[src/rtl/ram_dual_arb_if.sv]
// Requester-side bundle for ram_dual_arb: one instance per master.
// The master drives the request fields and receives grant and read-return
// signals; the arbiter sits on the slave side.
interface ram_dual_arb_if #(
    parameter int DW = 8,
    parameter int AW = 3
);
    logic          req;     // request valid
    logic          wr;      // 1 = write, 0 = read
    logic [AW-1:0] addr;    // request address
    logic [DW-1:0] wdata;   // write data, ignored on reads
    logic          gnt;     // request accepted this cycle (combinational)
    logic          rvalid;  // read data valid, one-cycle pulse
    logic [DW-1:0] rdata;   // read data, meaningful while rvalid is high

    modport master (
        output req, wr, addr, wdata,
        input  gnt, rvalid, rdata
    );

    modport slave (
        input  req, wr, addr, wdata,
        output gnt, rvalid, rdata
    );
endinterface

[src/rtl/ram_dual_arb.sv]
// Two-master arbiter/sequencer for the ram_dual 8x8 dual-port RAM.
// The RAM write port and read port are arbitrated independently, each with
// its own round-robin priority pointer. A read that targets the same address
// as the winning write in the same cycle is withheld for one cycle so that it
// returns the freshly written data. RAM controls are registered from the
// grants; read data comes back two cycles after the grant, tagged to the
// master that issued the read.
module ram_dual_arb #(
    parameter int DW = 8,
    parameter int AW = 3
) (
    input  logic          clk,
    input  logic          rst_n,
    ram_dual_arb_if.slave m0,
    ram_dual_arb_if.slave m1,
    output logic          ram_we,
    output logic [AW-1:0] ram_addr_in,
    output logic [DW-1:0] ram_d,
    output logic          ram_rd,
    output logic [AW-1:0] ram_addr_out,
    input  logic [DW-1:0] ram_q
);

    typedef enum logic {
        M0 = 1'b0,
        M1 = 1'b1
    } master_e;

    // Write-port arbitration signals
    logic          w_wc0;
    logic          w_wc1;
    logic          w_wgo;
    master_e       w_wsel;
    logic [AW-1:0] w_waddr;
    logic [DW-1:0] w_wdata;

    // Read-port arbitration signals
    logic          w_rc0;
    logic          w_rc1;
    logic          w_rreq;
    logic          w_rgo;
    master_e       w_rsel;
    logic [AW-1:0] w_raddr;
    logic          w_collide;

    // Per-master grants
    logic          w_gnt0;
    logic          w_gnt1;

    // Priority pointers and read-return pipeline
    master_e       r_wpri;
    master_e       r_rpri;
    master_e       r_rd_owner;
    logic          r_ram_we;
    logic [AW-1:0] r_ram_addr_in;
    logic [DW-1:0] r_ram_d;
    logic          r_ram_rd;
    logic [AW-1:0] r_ram_addr_out;
    logic          r_rvalid0;
    logic          r_rvalid1;

    // Write-port winner: sole candidate, or the priority holder on contention
    always_comb begin
        w_wc0   = m0.req & m0.wr;
        w_wc1   = m1.req & m1.wr;
        w_wgo   = w_wc0 | w_wc1;
        w_wsel  = M0;
        if (w_wc0 && w_wc1) begin
            w_wsel = r_wpri;
        end else if (w_wc1) begin
            w_wsel = M1;
        end
        w_waddr = (w_wsel == M1) ? m1.addr  : m0.addr;
        w_wdata = (w_wsel == M1) ? m1.wdata : m0.wdata;
    end

    // Read-port winner, then withheld if it hits the winning write's address
    always_comb begin
        w_rc0  = m0.req & ~m0.wr;
        w_rc1  = m1.req & ~m1.wr;
        w_rreq = w_rc0 | w_rc1;
        w_rsel = M0;
        if (w_rc0 && w_rc1) begin
            w_rsel = r_rpri;
        end else if (w_rc1) begin
            w_rsel = M1;
        end
        w_raddr   = (w_rsel == M1) ? m1.addr : m0.addr;
        w_collide = w_wgo & w_rreq & (w_waddr == w_raddr);
        w_rgo     = w_rreq & ~w_collide;
    end

    // Grants are forced low while reset is asserted, since they are combinational
    always_comb begin
        w_gnt0 = rst_n & ((w_wgo & (w_wsel == M0)) | (w_rgo & (w_rsel == M0)));
        w_gnt1 = rst_n & ((w_wgo & (w_wsel == M1)) | (w_rgo & (w_rsel == M1)));
    end

    // Round-robin pointers: each moves away from the master it just granted
    always_ff @(posedge clk or negedge rst_n) begin
        if (!rst_n) begin
            r_wpri <= M0;
            r_rpri <= M0;
        end else begin
            if (w_wgo) begin
                r_wpri <= (w_wsel == M0) ? M1 : M0;
            end
            if (w_rgo) begin
                r_rpri <= (w_rsel == M0) ? M1 : M0;
            end
        end
    end

    // RAM write port: one-cycle write strobe per write grant
    always_ff @(posedge clk or negedge rst_n) begin
        if (!rst_n) begin
            r_ram_we      <= 1'b0;
            r_ram_addr_in <= '0;
            r_ram_d       <= '0;
        end else begin
            r_ram_we <= w_wgo;
            if (w_wgo) begin
                r_ram_addr_in <= w_waddr;
                r_ram_d       <= w_wdata;
            end
        end
    end

    // RAM read port: one-cycle read strobe per read grant, with owner tag
    always_ff @(posedge clk or negedge rst_n) begin
        if (!rst_n) begin
            r_ram_rd       <= 1'b0;
            r_ram_addr_out <= '0;
            r_rd_owner     <= M0;
        end else begin
            r_ram_rd <= w_rgo;
            if (w_rgo) begin
                r_ram_addr_out <= w_raddr;
                r_rd_owner     <= w_rsel;
            end
        end
    end

    // Read return: pulse the owner's rvalid in the cycle ram_q is valid
    always_ff @(posedge clk or negedge rst_n) begin
        if (!rst_n) begin
            r_rvalid0 <= 1'b0;
            r_rvalid1 <= 1'b0;
        end else begin
            r_rvalid0 <= r_ram_rd & (r_rd_owner == M0);
            r_rvalid1 <= r_ram_rd & (r_rd_owner == M1);
        end
    end

    assign m0.gnt       = w_gnt0;
    assign m1.gnt       = w_gnt1;
    assign m0.rvalid    = r_rvalid0;
    assign m1.rvalid    = r_rvalid1;
    // Both masters see ram_q directly; rvalid says whose data it is
    assign m0.rdata     = ram_q;
    assign m1.rdata     = ram_q;

    assign ram_we       = r_ram_we;
    assign ram_addr_in  = r_ram_addr_in;
    assign ram_d        = r_ram_d;
    assign ram_rd       = r_ram_rd;
    assign ram_addr_out = r_ram_addr_out;

endmodule
[src/flat_wrapper.sv]
// flat-port wrapper written by rule: the top's interface ports become plain ports
module ram_dual_arb_flat 
#(
    parameter int DW = 8,
    parameter int AW = 3
)
  (clk, rst_n, ram_we, ram_addr_in, ram_d, ram_rd, ram_addr_out, ram_q, m0_req, m0_wr, m0_addr, m0_wdata, m0_gnt, m0_rvalid, m0_rdata, m1_req, m1_wr, m1_addr, m1_wdata, m1_gnt, m1_rvalid, m1_rdata);
  ram_dual_arb_if #(.DW(DW), .AW(AW)) m0_i ();
  ram_dual_arb_if #(.DW(DW), .AW(AW)) m1_i ();
  input  logic clk;
  input  logic rst_n;
  output logic ram_we;
  output logic [AW-1:0] ram_addr_in;
  output logic [DW-1:0] ram_d;
  output logic ram_rd;
  output logic [AW-1:0] ram_addr_out;
  input  logic [DW-1:0] ram_q;
  input wire logic [$bits(m0_i.req)-1:0] m0_req;
  input wire logic [$bits(m0_i.wr)-1:0] m0_wr;
  input wire logic [$bits(m0_i.addr)-1:0] m0_addr;
  input wire logic [$bits(m0_i.wdata)-1:0] m0_wdata;
  output wire logic [$bits(m0_i.gnt)-1:0] m0_gnt;
  output wire logic [$bits(m0_i.rvalid)-1:0] m0_rvalid;
  output wire logic [$bits(m0_i.rdata)-1:0] m0_rdata;
  input wire logic [$bits(m1_i.req)-1:0] m1_req;
  input wire logic [$bits(m1_i.wr)-1:0] m1_wr;
  input wire logic [$bits(m1_i.addr)-1:0] m1_addr;
  input wire logic [$bits(m1_i.wdata)-1:0] m1_wdata;
  output wire logic [$bits(m1_i.gnt)-1:0] m1_gnt;
  output wire logic [$bits(m1_i.rvalid)-1:0] m1_rvalid;
  output wire logic [$bits(m1_i.rdata)-1:0] m1_rdata;
  assign m0_i.req = m0_req;
  assign m0_i.wr = m0_wr;
  assign m0_i.addr = m0_addr;
  assign m0_i.wdata = m0_wdata;
  assign m0_gnt = m0_i.gnt;
  assign m0_rvalid = m0_i.rvalid;
  assign m0_rdata = m0_i.rdata;
  assign m1_i.req = m1_req;
  assign m1_i.wr = m1_wr;
  assign m1_i.addr = m1_addr;
  assign m1_i.wdata = m1_wdata;
  assign m1_gnt = m1_i.gnt;
  assign m1_rvalid = m1_i.rvalid;
  assign m1_rdata = m1_i.rdata;
  ram_dual_arb #(.DW(DW), .AW(AW)) u_core (.clk(clk), .rst_n(rst_n), .m0(m0_i), .m1(m1_i), .ram_we(ram_we), .ram_addr_in(ram_addr_in), .ram_d(ram_d), .ram_rd(ram_rd), .ram_addr_out(ram_addr_out), .ram_q(ram_q));
endmodule
[config.mk]
export PLATFORM = ihp-sg13g2
export DESIGN_NAME = ram_dual_arb_flat
export DESIGN_NICKNAME = d
export VERILOG_FILES = /design/src/rtl/ram_dual_arb_if.sv /design/src/rtl/ram_dual_arb.sv /design/src/flat_wrapper.sv
export SDC_FILE = /design/constraint.sdc
export NUM_CORES = 1
export LEC_CHECK = 0
export ABC_AREA = 0
export BUFFER_PORTS_ARGS = -buffer_cell sg13g2_buf_2
export CORE_MARGIN = 20
export CORE_UTILIZATION = 31
export DETAILED_ROUTE_END_ITERATION = 10
export GPL_TIMING_DRIVEN = 0
export PLACE_DENSITY = 0.66
export SLEW_MARGIN = 15
export SYNTH_ARGS = -nofsm -noshare
export SYNTH_HDL_FRONTEND = slang
export SYNTH_SLANG_ARGS = --single-unit
export TNS_END_PERCENT = 20
[constraint.sdc]
create_clock -name clk -period 1.3 [get_ports clk]
set_clock_uncertainty 0.05 [all_clocks]
set_input_delay 0.26 -clock clk [delete_from_list [all_inputs] [get_ports clk]]
set_output_delay 0.26 -clock clk [all_outputs]
set_load 0.1 [all_outputs]
[ihp-sg13g2_excerpts/config.mk]
# From ihp-sg13g2/config.mk (excerpt)
# A value set with ?= is a default, which the design's own settings replace.
export DONT_USE_CELLS += \
sg13g2_lgcp_1 \
sg13g2_sighold \
sg13g2_slgcp_1 \
sg13g2_dfrbp_2
export CORE_MARGIN ?= 17.5
export PLACE_DENSITY ?= 0.65
export MIN_ROUTING_LAYER    ?= Metal2
export MAX_ROUTING_LAYER    ?= Metal5
[ihp-sg13g2_excerpts/tech.lef]
# From ihp-sg13g2/lef/sg13g2_tech.lef (excerpt)
LAYER Metal1
  TYPE ROUTING ;
  DIRECTION HORIZONTAL ;
  PITCH 0.42 ;
  WIDTH 0.16 ;
END Metal1
LAYER Metal2
  TYPE ROUTING ;
  DIRECTION VERTICAL ;
  PITCH 0.48 ;
  WIDTH 0.20 ;
END Metal2
LAYER Metal3
  TYPE ROUTING ;
  DIRECTION HORIZONTAL ;
  PITCH 0.42 ;
  WIDTH 0.20 ;
END Metal3
LAYER Metal4
  TYPE ROUTING ;
  DIRECTION VERTICAL ;
  PITCH 0.48 ;
  WIDTH 0.20 ;
END Metal4
LAYER Metal5
  TYPE ROUTING ;
  DIRECTION HORIZONTAL ;
  PITCH 0.42 ;
  WIDTH 0.20 ;
END Metal5
# From ihp-sg13g2/lef/sg13g2_stdcell.lef (excerpt)
SITE CoreSite
  CLASS CORE ;
  SIZE 0.48 BY 3.78 ;
END CoreSite
[ihp-sg13g2_excerpts/setRC.tcl]
# From ihp-sg13g2/setRC.tcl (excerpt)
# Resistance in kohm and capacitance in pF, per um of wire. Final timing uses extracted values instead.
set_layer_rc -layer Metal2 -resistance 2.53519E-03 -capacitance 1.69121E-04
set_layer_rc -layer Metal3 -resistance 1.54329E-03 -capacitance 1.82832E-04
set_layer_rc -layer Metal4 -resistance 6.31424E-04 -capacitance 1.66454E-04
set_layer_rc -layer Metal5 -resistance 6.84051E-04 -capacitance 8.57431E-05
set_wire_rc -signal -resistance 2.07259E-03 -capacitance 1.73072E-04
set_wire_rc -clock -resistance 2.48603E-03 -capacitance 1.44812E-04
[ihp-sg13g2_excerpts/cells.lib]
/* An excerpt, not the whole library; the values are those that the flow read. It holds, for a
   selection of cell families, the type with the most total area after synthesis of run 1. It also
   covers part of the worst setup path after layout of run 1. Delay tables are given for some arcs
   of that path. Of an arc's conditions, only those that set its delay on the path are kept. Other
   cells, attributes and tables are omitted. */
/* ihp-sg13g2/lib/sg13g2_stdcell_typ_1p20V_25C.lib */
library (sg13g2_stdcell_typ_1p20V_25C) {
  delay_model : table_lookup;
  capacitive_load_unit (1,pf);
  leakage_power_unit : "1pW";
  time_unit : "1ns";
  voltage_unit : "1V";
  nom_temperature : 25;
  nom_voltage : 1.2;
  operating_conditions (sg13g2_stdcell_typ_1p20V_25C) {
    process : 1;
    temperature : 25;
    voltage : 1.2;
  }
  lu_table_template (TIMING_DELAY_7x7ds1) {
    variable_1 : input_net_transition;
    variable_2 : total_output_net_capacitance;
  }
  cell (sg13g2_a221oi_1) {
    area : 14.5152;
    pin (Y) {
      direction : "output";
      function : "!((A1*A2)+(B1*B2)+C1)";
      timing () {
        related_pin : "B2";
        timing_sense : negative_unate;
        timing_type : combinational;
        when : "(A1 * !A2 * B1 * !C1)";
        cell_rise (TIMING_DELAY_7x7ds1) {
          index_1 ("0.0186, 0.0966, 0.174, 0.3294, 0.6408, 1.263, 2.5074");
          index_2 ("0.001, 0.0234, 0.039, 0.0648, 0.108, 0.18, 0.3");
          values ( \
            "0.107336, 0.3069, 0.444153, 0.670791, 1.05023, 1.68157, 2.73412", \
            "0.136267, 0.33759, 0.475176, 0.70241, 1.08132, 1.71433, 2.76564", \
            "0.157489, 0.364341, 0.502094, 0.729024, 1.10886, 1.74051, 2.79396", \
            "0.190059, 0.415989, 0.55627, 0.784059, 1.16386, 1.79589, 2.8489", \
            "0.23475, 0.5061, 0.657984, 0.894278, 1.27707, 1.90975, 2.9628", \
            "0.292029, 0.639331, 0.81966, 1.08393, 1.48967, 2.13348, 3.18669", \
            "0.375875, 0.83052, 1.06028, 1.38107, 1.84952, 2.54799, 3.6347" \
          );
        }
      }
    }
    pin (A1) {
      direction : "input";
      capacitance : 0.00296655;
    }
    pin (A2) {
      direction : "input";
      capacitance : 0.00300247;
    }
    pin (B1) {
      direction : "input";
      capacitance : 0.00292453;
    }
    pin (B2) {
      direction : "input";
      capacitance : 0.00302059;
    }
    pin (C1) {
      direction : "input";
      capacitance : 0.0028559;
    }
  }
  cell (sg13g2_a22oi_1) {
    area : 10.8486;
    cell_leakage_power : 138.865;
    pin (Y) {
      direction : "output";
      function : "!((A1*A2)+(B1*B2))";
    }
    pin (A1) {
      direction : "input";
      capacitance : 0.00310361;
    }
    pin (A2) {
      direction : "input";
      capacitance : 0.00309569;
    }
    pin (B1) {
      direction : "input";
      capacitance : 0.00303787;
    }
    pin (B2) {
      direction : "input";
      capacitance : 0.00301539;
    }
  }
  cell (sg13g2_buf_1) {
    area : 7.2576;
    cell_leakage_power : 110.317;
    pin (X) {
      direction : "output";
      function : "A";
    }
    pin (A) {
      direction : "input";
      capacitance : 0.00226339;
    }
  }
  cell (sg13g2_buf_2) {
    area : 9.072;
    pin (X) {
      direction : "output";
      function : "A";
      timing () {
        related_pin : "A";
        timing_sense : positive_unate;
        timing_type : combinational;
        cell_rise (TIMING_DELAY_7x7ds1) {
          index_1 ("0.0186, 0.0966, 0.174, 0.3294, 0.6408, 1.263, 2.5074");
          index_2 ("0.001, 0.0468, 0.078, 0.1296, 0.216, 0.36, 0.6");
          values ( \
            "0.0560683, 0.126202, 0.169967, 0.241918, 0.362315, 0.562233, 0.895548", \
            "0.0935084, 0.164723, 0.20844, 0.280341, 0.400506, 0.601202, 0.934418", \
            "0.117733, 0.190429, 0.234213, 0.306203, 0.42641, 0.626761, 0.960431", \
            "0.152792, 0.229717, 0.272788, 0.344359, 0.46425, 0.664215, 0.997503", \
            "0.200937, 0.287749, 0.330368, 0.401223, 0.520785, 0.719891, 1.05289", \
            "0.26609, 0.368462, 0.411913, 0.48229, 0.601108, 0.800279, 1.13212", \
            "0.354724, 0.48041, 0.528316, 0.600564, 0.719995, 0.917843, 1.24889" \
          );
        }
      }
    }
    pin (A) {
      direction : "input";
      capacitance : 0.00261926;
    }
  }
  cell (sg13g2_dfrbpq_1) {
    area : 48.9888;
    cell_leakage_power : 510.516;
    pin (Q) {
      direction : "output";
      function : "IQ";
    }
    pin (CLK) {
      direction : "input";
      capacitance : 0.00276968;
    }
    pin (D) {
      direction : "input";
      capacitance : 0.00141962;
    }
    pin (RESET_B) {
      direction : "input";
      capacitance : 0.00508666;
    }
    ff (IQ,IQN) {
      clear : "RESET_B'";
      clocked_on : "CLK";
      next_state : "D";
    }
  }
  cell (sg13g2_mux2_1) {
    area : 18.144;
    cell_leakage_power : 246.339;
    pin (X) {
      direction : "output";
      function : "(!S*A0)+(S*A1)";
    }
    pin (A0) {
      direction : "input";
      capacitance : 0.00278055;
    }
    pin (A1) {
      direction : "input";
      capacitance : 0.00288461;
    }
    pin (S) {
      direction : "input";
      capacitance : 0.00505031;
    }
  }
  cell (sg13g2_nand2_1) {
    area : 7.2576;
    cell_leakage_power : 81.2456;
    pin (Y) {
      direction : "output";
      function : "!(A*B)";
    }
    pin (A) {
      direction : "input";
      capacitance : 0.00288593;
    }
    pin (B) {
      direction : "input";
      capacitance : 0.00297812;
    }
  }
}
# == Use of the excerpt's cells after synthesis of run 1 ==
# synth_cells_by_type
cell,count,total_area_um2
dfrbpq_1,21,1028.8
mux2_1,10,181.4
nand2_1,18,130.6
buf_1,17,123.4
a22oi_1,8,86.8
buf_2,2,18.1
a221oi_1,1,14.5
other types (14),44,410.1
all cells,121,1993.7

# == Slew, load and delay along the final worst setup path of run 1 ==
# Extracted parasitics: loads include the wires, and delays are computed at the effective capacitance, not at the whole load.
# layout_path_start
kind,flip-flop to output port
launch_clock_arrival_ns,0.1914
# layout_arcs
cell,arc,edge_in_out,input_wire_delay_ns,input_transition_ns,fanout,load_pF,arc_delay_ns,out_arrival_ns
dfrbpq_1,CLK to Q,rise to rise,0.0000,0.0417,2,0.0073,0.1857,0.3771
buf_2,A to X,rise to rise,0.0001,0.0397,2,0.0085,0.0777,0.4549
nor2b_1,A to Y,rise to fall,0.0001,0.0294,1,0.0042,0.0326,0.4876
a221oi_1,B2 to Y,fall to rise,0.0000,0.0271,2,0.0125,0.2133,0.7009
a21oi_2,A1 to Y,rise to fall,0.0002,0.2157,2,0.0089,0.1113,0.8124
buf_2,A to X,fall to fall,0.0000,0.0757,2,0.0100,0.0999,0.9124
o21ai_1,A1 to Y,fall to rise,0.0002,0.0296,1,0.0097,0.1322,1.0447
buf_8,A to X,rise to rise,0.0001,0.1328,1,0.1073,0.1461,1.1909
# layout_path_end
arrival_time_ns,1.1939
required_ns,0.9900
slack_ns,-0.2039

==> results of run 1 <==
==> stage by stage <==
| stage | instances | total power, W | util | hold slack, ns |
|---|---|---|---|---|
| 6_report | 214 | 0.00203 | 0.486 | 0.173 |
| 5_1_grt | 214 | 0.00210 | 0.486 | 0.163 |
| 4_1_cts | 211 | 0.00203 | 0.479 | 0.167 |
| 3_5_place_dp | 191 | 0.00169 | 0.434 | 0.194 |
| 3_3_place_gp | 184 | 0.00168 | 0.426 | 0.200 |
| 2_1_floorplan | 121 | 0.00153 | - | 0.188 |
==> metal layers <==
| metal | vias up | wire length (um) | part of all wire | global-route usage |
|---|---|---|---|---|
| Metal5 | - | 0 | 0 | 0 |
| Metal4 | 0 | 117 | 0.022 | 0 |
| Metal1 | 590 | - | - | - |
| Metal2 | 466 | 2640 | 0.50 | 0.120 |
| Metal3 | 19 | 2480 | 0.47 | 0.0850 |
==> worst reg2reg max path, delay by kind of cell (launching register included) <==
family | cells | stage delay [ns]
buffers and inverters | 10 | 0.70
and+or+nand+nor | 5 | 0.38
DFF | 1 | 0.18
==> kinds of logic after synthesis <==
logic type             count (synthesis)  synth area share
multiplexers                          12             0.111
AND/OR/NAND/NOR                       38             0.156
XOR/XNOR                               3            0.0218
AO/OA/AOI/OAI                         20             0.103
buffers and inverters                 27            0.0928
flip-flops                            21             0.516
==> timing repair <==
| action | in CTS | in global routing |
|---|---|---|
| pin swaps | 4 | 5 |
| gates resized for setup | 19 | 6 |
| setup buffers | 14 | 4 |
| endpoints found under the setup margin | 2 | 3 |
==> power by group through the flow <==
stage               Sequential, W  Clock [W]  Combinational (W)
floorplan                 0.00130          0           0.000228
global placement          0.00103          0           0.000654
detailed placement        0.00103          0           0.000662
CTS                       0.00102   0.000308           0.000702
global route              0.00102   0.000333           0.000741
finish                    0.00102   0.000299           0.000710
==> area by class of cell <==
type / instances / share of cell area
Timing Repair Buffer: 87 / 0.285
Clock inverter: 3 / 0.00558
Inverter: 8 / 0.0149
Buffer: 17 / 0.0428
Sequential cell: 21 / 0.352
Clock buffer: 5 / 0.0248
Multi-Input combinational cell: 73 / 0.275
==> cells in the final DEF (no fill, tap or decap) <==
master and instances:
buf_2 67, nand2_2 2, and2_2 2, buf_4 5, nor2_2 2, nor2_1 4, a21o_1 1, nor2b_1 4
mux2_1 10, nand3b_1 1, a21oi_2 2, a21oi_1 2, and2_1 3, buf_1 32, mux2_2 2, inv_1 11
o21ai_1 6, buf_8 5, a22oi_1 8, or2_1 1, nand4_1 1, xnor2_1 3, nand2_1 16, nand3_1 2
dfrbpq_1 21, a221oi_1 1
==> worst max path at each step <==
stage	from	to	slack, ns	depth (start not counted)
finish	u_core.r_wpri$_DFFE_PN0P_	m0_gnt	-0.20	7
global route	u_core.r_wpri$_DFFE_PN0P_	m0_gnt	-0.26	9
CTS	u_core.r_wpri$_DFFE_PN0P_	m0_gnt	-0.18	7
detailed placement	m0_req	m0_gnt	-0.53	11
global placement	m0_req	m0_gnt	-0.37	9
floorplan	m0_req	m0_gnt	-0.38	4
==> flip-flops by register name, summed over array words and instances (netlist names) <==
| signal | flops |
|---|---|
| u_core.ram_d | 8 |
| u_core.ram_rd | 1 |
| u_core.ram_addr_out | 3 |
| u_core.m1.rvalid | 1 |
| u_core.r_rpri | 1 |
| u_core.r_wpri | 1 |
| u_core.m0.rvalid | 1 |
| u_core.ram_addr_in | 3 |
| u_core.ram_we | 1 |
| u_core.r_rd_owner | 1 |
==> metrics.cfg, run 1 <==
[synth]
synth_nets=157
ys_types=21
netlist_area_sq_um=1990
synth_top_cell_by_area=dfrbpq_1
synthCells=121
yosys-top-cells-count=dfrbpq_1 (21), nand2_1 (18), buf_1 (17)
synth_seq_area_share=0.516
yosys_most_used_dff=dfrbpq_1
avgSynthCellArea_sq_um=16.5
yosys_warnings=1
yosys_register_bits=21
yosysMostFrequentCell=dfrbpq_1
yosys-top-cells-area=dfrbpq_1 (52%), mux2_1 (9.1%), nand2_1 (6.6%)
yosysTopAreaCellShare=0.516

[global_route]
grt_antenna_before_repair=0
grt_usage=0.0502
grt_pass1_wl_um=7630
overflow=0
grt_pass1_vias=1092
grt_max_degree=9

[setup_path]
crit_fanout=2
r2r_end=u_core.ram_d[2]$_DFFE_PN0P_
crit_required_ns=0.99
r2r_setup_slack_ns=-0.11
cpMostUsedCell=buf_2
cp_num_buf_inv=3
regToRegStartpoint=u_core.r_wpri$_DFFE_PN0P_
critical-path-top-delay-family=compound AO/OA/AOI/OAI gates
worst_r2r_path_depth=15
cp.arrival_ns=1.19
cp_slowest_cell=a221oi_1
critPathLaunchType=flop
critical_path.cell_chain=buf_2, nor2b_1, a221oi_1, a21oi_2, buf_2, o21ai_1, buf_8
crit_path_end_kind=primary output
critPathKind=flop to primary output
max_stage_delay_ns=0.21

[place]
detailed_place_hpwl_um=4060
gp_congestion=0.587
placed_area_sq_um=2620
port_buffers=63
detailedPlace.worstSlack_ns=-0.534

[power_and_ir_drop]
ir_drop_mv=6.87
p_leak_nw=213
internal_power_w=0.00133
power.share.sequential=0.502
sw_frac_of_total=0.344
switchingPower_w=0.000697
power_frac_comb=0.350
power.density_nw_per_um2=693
pwr-share-clk=0.148

[detailed_routing]
drtPass1Iterations=4
num_vias=1075
wl_per_cell_um=24.5
ant_nets=0
remaining_drc_errors=0
drt_iter0_markers=28
viasPerCell=5.02
wl_um=5240

[flow_run]
max_cap_viol_count=0

[floorplanning]
rows=20
core_sq_um=6020
die_w_um=120
ios=72
num_tap_cells=0
initial_core_util=0.331
dieArea_sq_um=14400
die_h_um=120

[final_layout]
syn2layout_area_growth_pct=46.7
multi_input_area_sq_um=806
num-nets-final=249
regArea_sq_um=1030
antenna_cells=0
post-route-cell-area_sq_um=2920
nFillCells=361
drive_gt1_frac=0.407

[worst_hold_path]
min_path_cells=3
min_from=m0_wdata[6]
hp-class=input pin to flop
worstHoldEndpoint=u_core.ram_d[6]$_DFFE_PN0P_

[timing]
rsz0062_at_grt=yes
final-setup-viol-count=3
period_needed_ns=1.50
worst_pin_slew_ns=0.312
setup_tns_ns=-0.490
layout_setup_ws_ns=-0.204
fin_crit_sh=1.16
drv_fanout=0
relSlewSlack=0.875
hold_violations=0
drv_slew=0
fmax_mhz=665

[cts]
htreeDepth=2
clk_latency_ns=0.19
ctsLongestPathBuffers=2
cts.sinks=21
clk_transition_reported_paths_ns=0.04
hold_buffers=0
cts_made_buffers=5
clockRootBuffer=buf_4
cts_tree=built

[status]
violations=setup timing
outcome=complete, but fails checks

Note: power is estimated with default switching activity, not from simulation.
==> inputs of run 2 (changes only) <==
--- a/config.mk
+++ b/config.mk
@@ -11,7 +11,7 @@
 export CORE_UTILIZATION = 31
 export DETAILED_ROUTE_END_ITERATION = 10
 export GPL_TIMING_DRIVEN = 0
-export PLACE_DENSITY = 0.66
+export PLACE_DENSITY = 0.61
 export SLEW_MARGIN = 15
 export SYNTH_ARGS = -nofsm -noshare
 export SYNTH_HDL_FRONTEND = slang
==> metrics.cfg, run 2 (synthesized netlist as in run 1, its figures left out) <==
[status]
outcome=complete, but fails checks
violations=setup timing

[setup_path]
cp_slowest_cell=dfrbpq_2
crit_required_ns=0.99  ; about the same
cp_num_buf_inv=3  ; unchanged
critPathKind=flop to primary output
critPathLaunchType=flop
regToRegStartpoint=u_core.r_wpri$_DFFE_PN0P_
cp.arrival_ns=1.16  ; -0.03 ns
r2r_setup_slack_ns=-0.16  ; -0.05 ns
startpoint=u_core.r_wpri$_DFFE_PN0P_
crit_fanout=3  ; +1
worst_r2r_path_depth=15  ; unchanged
crit_path_end_kind=primary output
critical-path-top-delay-family=buffers and inverters
critical_path.cell_chain=buf_8, nor2b_1, a221oi_1, buf_2, a21oi_2, or2_1, a21oi_2, buf_8
max_stage_delay_ns=0.20  ; about the same
r2r_end=u_core.r_wpri$_DFFE_PN0P_

[detailed_routing]
viasPerCell=5.09  ; +1.4%
num_vias=1182  ; +10%
remaining_drc_errors=0  ; unchanged
wl_um=5700  ; +8.9%
drt_iter0_markers=66  ; +140%
wl_per_cell_um=24.6  ; +0.49%
drtPass1Iterations=4  ; unchanged
ant_nets=0  ; unchanged

[global_route]
grt_antenna_before_repair=0  ; unchanged
grt_pass1_vias=1201  ; +10%
grt_max_degree=9  ; unchanged
overflow=0  ; unchanged
grt_usage=0.0549  ; +0.00476
grt_pass1_wl_um=8450  ; +11%

[place]
detailed_place_hpwl_um=4220  ; +3.9%
gp_congestion=0.609  ; +3.7%
dp.cells=191  ; unchanged
port_buffers=63  ; unchanged

[timing]
rsz0062_at_grt=yes
drv_slew=0  ; unchanged
period_needed_ns=1.47  ; -0.0381 ns
fmax_mhz=682  ; +2.6%
fin_crit_sh=1.13  ; -0.0293
final-setup-viol-count=4  ; +1
hold_violations=0  ; unchanged
worst_pin_slew_ns=0.363  ; +0.0509 ns
relSlewSlack=0.855  ; -0.0203
drv_fanout=0  ; unchanged
layout_setup_ws_ns=-0.166  ; +0.0381 ns
setup_tns_ns=-0.603  ; -0.113 ns

[flow_run]
max_cap_viol_count=0  ; unchanged

[final_layout]
syn2layout_area_growth_pct=54.3
mostFrequentLayoutCell=buf_2
drive_gt1_frac=0.409  ; +0.00294
antenna_cells=0  ; unchanged
layout_common_cells=buf_2 (73), buf_1 (43), dfrbpq_1 (20)
stdcell_count=232  ; +8.4%
largest_reg_flops=8  ; unchanged
num-nets-final=267  ; +7.2%

[worst_hold_path]
hp-class=input pin to flop
min_from=m0_wdata[4]
worstHoldEndpoint=u_core.ram_d[4]$_DFFE_PN0P_
min_path_cells=3  ; unchanged

[cts]
cts_tree=built
ctsLongestPathBuffers=2  ; unchanged
cts_made_buffers=5  ; unchanged
cts.sinks=21  ; unchanged
clk_transition_reported_paths_ns=0.05  ; about the same
clockRootBuffer=buf_4
htreeDepth=2  ; unchanged
clk_latency_ns=0.19  ; about the same

[floorplanning]
initial_core_util=0.331  ; unchanged
dieArea_sq_um=14400  ; unchanged
die_w_um=120  ; unchanged
ios=72  ; unchanged
die_h_um=120  ; unchanged
core_sq_um=6020  ; unchanged
rows=20  ; unchanged
num_tap_cells=0  ; unchanged

[power_and_ir_drop]
p_leak_nw=206  ; -3.2%
finalPower_w=0.00206  ; +1.8%
power.density_nw_per_um2=670  ; -3.3%
ir_drop_mv=4.27  ; -38%

## run 2: changes by cell type in the layout (fill, tap and decap cells not counted), sizes merged
| cell | previous run | this run |
|---|---|---|
| buf | 109 | 127 |
## run 2: worst min-delay path: stages
cell and delay (ns):
buf_2 0.06, nand2_1 0.03, nand2_1 0.04
## run 2: metal layers
metal   wire [um]  global-route usage  share of wire
Metal5          0                   0              0
Metal4        187                   0          0.033
Metal3       2490              0.0827           0.44
Metal2       3030               0.145           0.53
## run 2: power by group
group	switching [W]	internal, W
combinational	0.000524	0.000218
sequential	0.0000337	0.000986
clock	0.000152	0.000149
total	0.000710	0.00135
## run 2: timing repair
item	in CTS	in global routing
pin swaps	7	5
endpoints found under the hold margin	0	0
gates resized for setup	20	13
setup buffers	41	3
endpoints found under the setup margin	5	4
hold buffers	0	0
## run 2: area by class of cell
class | instances | area, sq um
Multi-Input combinational cell | 73 | 807
Timing Repair Buffer | 105 | 982
Buffer | 17 | 125
Sequential cell | 21 | 1030
Inverter | 8 | 43.5
Fill cell | 351 | 2950
Clock buffer | 5 | 72.6
Clock inverter | 3 | 16.3
## run 2: worst max-delay path by stage
| stage | slack, ns | cells after the start | to |
|---|---|---|---|
| after floorplan | -0.38 | 4 | m0_gnt |
| after global placement | -0.36 | 9 | m0_gnt |
| after detailed placement | -0.54 | 11 | m0_gnt |
| after CTS | -0.14 | 8 | m1_gnt |
| after global routing | -0.24 | 15 | u_core.r_wpri$_DFFE_PN0P_ |
| final | -0.17 | 8 | m1_gnt |
## run 2: per-stage QoR
step	utilization	hold WS (ns)	cell area, sq um	setup WS, ns
finish	0.511	0.178	3080	-0.166
global route	0.511	0.173	3080	-0.245
CTS	0.507	0.175	3050	-0.137
detailed placement	0.434	0.196	2620	-0.537
global placement	0.426	0.203	2570	-0.361
floorplan	-	0.188	1990	-0.382
==> inputs of run 3 (changes only) <==
--- a/config.mk
+++ b/config.mk
@@ -7,11 +7,11 @@
 export LEC_CHECK = 0
 export ABC_AREA = 0
 export BUFFER_PORTS_ARGS = -buffer_cell sg13g2_buf_2
-export CORE_MARGIN = 20
 export CORE_UTILIZATION = 31
 export DETAILED_ROUTE_END_ITERATION = 10
 export GPL_TIMING_DRIVEN = 0
 export PLACE_DENSITY = 0.61
+export SKIP_CTS_REPAIR_TIMING = 1
 export SLEW_MARGIN = 15
 export SYNTH_ARGS = -nofsm -noshare
 export SYNTH_HDL_FRONTEND = slang
==> metrics.cfg, run 3 (synthesized netlist as in run 1, its figures left out) <==
[cts]
cts_tree=built
cts.sinks=21  ; unchanged
htreeDepth=2  ; unchanged
cts_made_buffers=5  ; unchanged
ctsLongestPathBuffers=2  ; unchanged
clockRootBuffer=buf_4
clk_transition_reported_paths_ns=0.05  ; about the same
clk_latency_ns=0.19  ; about the same

[setup_path]
critPathLaunchType=input pin
crit_end=m0_gnt
r2r_end=u_core.ram_d[7]$_DFFE_PN0P_
startpoint=m0_req
cp.arrival_ns=1.17  ; about the same
crit_fanout=6  ; +3
crit_required_ns=0.99  ; about the same
r2r_setup_slack_ns=0.15  ; +0.31 ns
worst_r2r_path_depth=8  ; -7
regToRegStartpoint=u_core.r_wpri$_DFFE_PN0P_
critPathKind=input pin to primary output
crit_path_end_kind=primary output

[final_layout]
syn2layout_area_growth_pct=44.0
layout_common_cells=buf_2 (64), buf_1 (30), dfrbpq_1 (19)
largest_reg_flops=8  ; unchanged
antenna_cells=0  ; unchanged
mostFrequentLayoutCell=buf_2
post-route-cell-area_sq_um=2870  ; -6.7%
nFillCells=367  ; +4.6%
multi_input_area_sq_um=800  ; -0.90%
num-nets-final=244  ; -8.6%
drive_gt1_frac=0.402  ; -0.00757
stdcell_count=209  ; -9.9%
regArea_sq_um=1030  ; +0.18%

[status]
violations=setup timing
outcome=complete, but fails checks

[global_route]
grt_antenna_before_repair=0  ; unchanged
overflow=0  ; unchanged
grt_pass1_vias=1125  ; -6.3%
grt_pass1_wl_um=7790  ; -7.8%
grt_usage=0.0532  ; -0.00175
grt_max_degree=9  ; unchanged

[timing]
setup_tns_ns=-0.332  ; +0.271 ns
rsz0062_at_grt=yes
fmax_mhz=676  ; -0.88%
worst_pin_slew_ns=0.322  ; -0.0414 ns
fin_crit_sh=1.14  ; +0.0100
hold_violations=0  ; unchanged
drv_fanout=0  ; unchanged
whs_ns=0.176  ; -0.00200 ns
period_needed_ns=1.48  ; +0.0130 ns
drv_slew=0  ; unchanged
final-setup-viol-count=2  ; -2
relSlewSlack=0.872  ; +0.0165
layout_setup_ws_ns=-0.179  ; -0.0130 ns

[floorplanning]
ios=72  ; unchanged
num_tap_cells=0  ; unchanged
dieArea_sq_um=13300  ; -8.1%
die_w_um=115  ; -4.2%
core_sq_um=6020  ; unchanged
die_h_um=115  ; -4.2%
rows=20  ; unchanged
initial_core_util=0.331  ; unchanged

[power_and_ir_drop]
ir_drop_mv=10.2  ; +140%
power.density_nw_per_um2=702  ; +4.7%
p_leak_nw=215  ; +4.5%
finalPower_w=0.00202  ; -2.3%

[detailed_routing]
drtPass1Iterations=4  ; unchanged
num_vias=1049  ; -11%
wl_um=5160  ; -9.6%
remaining_drc_errors=0  ; unchanged
drt_iter0_markers=52  ; -21%
viasPerCell=5.02  ; -1.5%
ant_nets=0  ; unchanged
wl_per_cell_um=24.7  ; +0.32%

[place]
gp_congestion=0.581  ; -4.6%
detailed_place_hpwl_um=4200  ; -0.31%
dp.cells=191  ; unchanged
placed_area_sq_um=2620  ; unchanged
port_buffers=63  ; unchanged

[worst_hold_path]
hp-class=input pin to flop

[flow_run]
max_cap_viol_count=0  ; unchanged

[run 3: final cells by class]
class | count | share of cell area
Clock inverter | 3 | 0.00569
Clock buffer | 5 | 0.0253
Multi-Input combinational cell | 73 | 0.279
Sequential cell | 21 | 0.359
Timing Repair Buffer | 82 | 0.272
Buffer | 17 | 0.0436
Inverter | 8 | 0.0152
[run 3: worst min path at each step]
stage	start	endpoint	cells past startpoint
3_5_place_dp	u_core.r_rd_owner$_DFFE_PN0P_	u_core.m0.rvalid$_DFF_PN0_	1
2_1_floorplan	u_core.r_rd_owner$_DFFE_PN0P_	u_core.m0.rvalid$_DFF_PN0_	1
5_1_grt	m0_wdata[6]	u_core.ram_d[6]$_DFFE_PN0P_	3
4_1_cts	m0_wdata[3]	u_core.ram_d[3]$_DFFE_PN0P_	3
6_report	m0_wdata[6]	u_core.ram_d[6]$_DFFE_PN0P_	3
3_3_place_gp	u_core.r_rd_owner$_DFFE_PN0P_	u_core.m0.rvalid$_DFF_PN0_	1
[run 3: worst max-delay path, stage by stage]
cell and delay (ns):
buf_2 0.08, and2_1 0.10, a221oi_1 0.23, a21oi_2 0.12
buf_1 0.10, o21ai_1 0.13, buf_8 0.14
[run 3: routing by layer]
metal / routed length [um] / global-route usage / vias to the layer above
Metal1: - / - / 580
Metal2: 2760 / 0.135 / 456
Metal3: 2330 / 0.0844 / 13
Metal4: 66 / 0 / 0
Metal5: 0 / 0 / -
[run 3: report_power, final]
group	internal [W]	switching [W]	total, W
clock network	0.000149	0.000154	0.000303
logic	0.000185	0.000507	0.000692
registers	0.000987	0.0000334	0.00102
[run 3: stage by stage]
step / worst slack [ns] / utilization
2_1_floorplan: -0.382 / -
3_3_place_gp: -0.355 / 0.426
3_5_place_dp: -0.550 / 0.434
4_1_cts: -0.612 / 0.449
5_1_grt: -0.224 / 0.477
6_report: -0.179 / 0.477
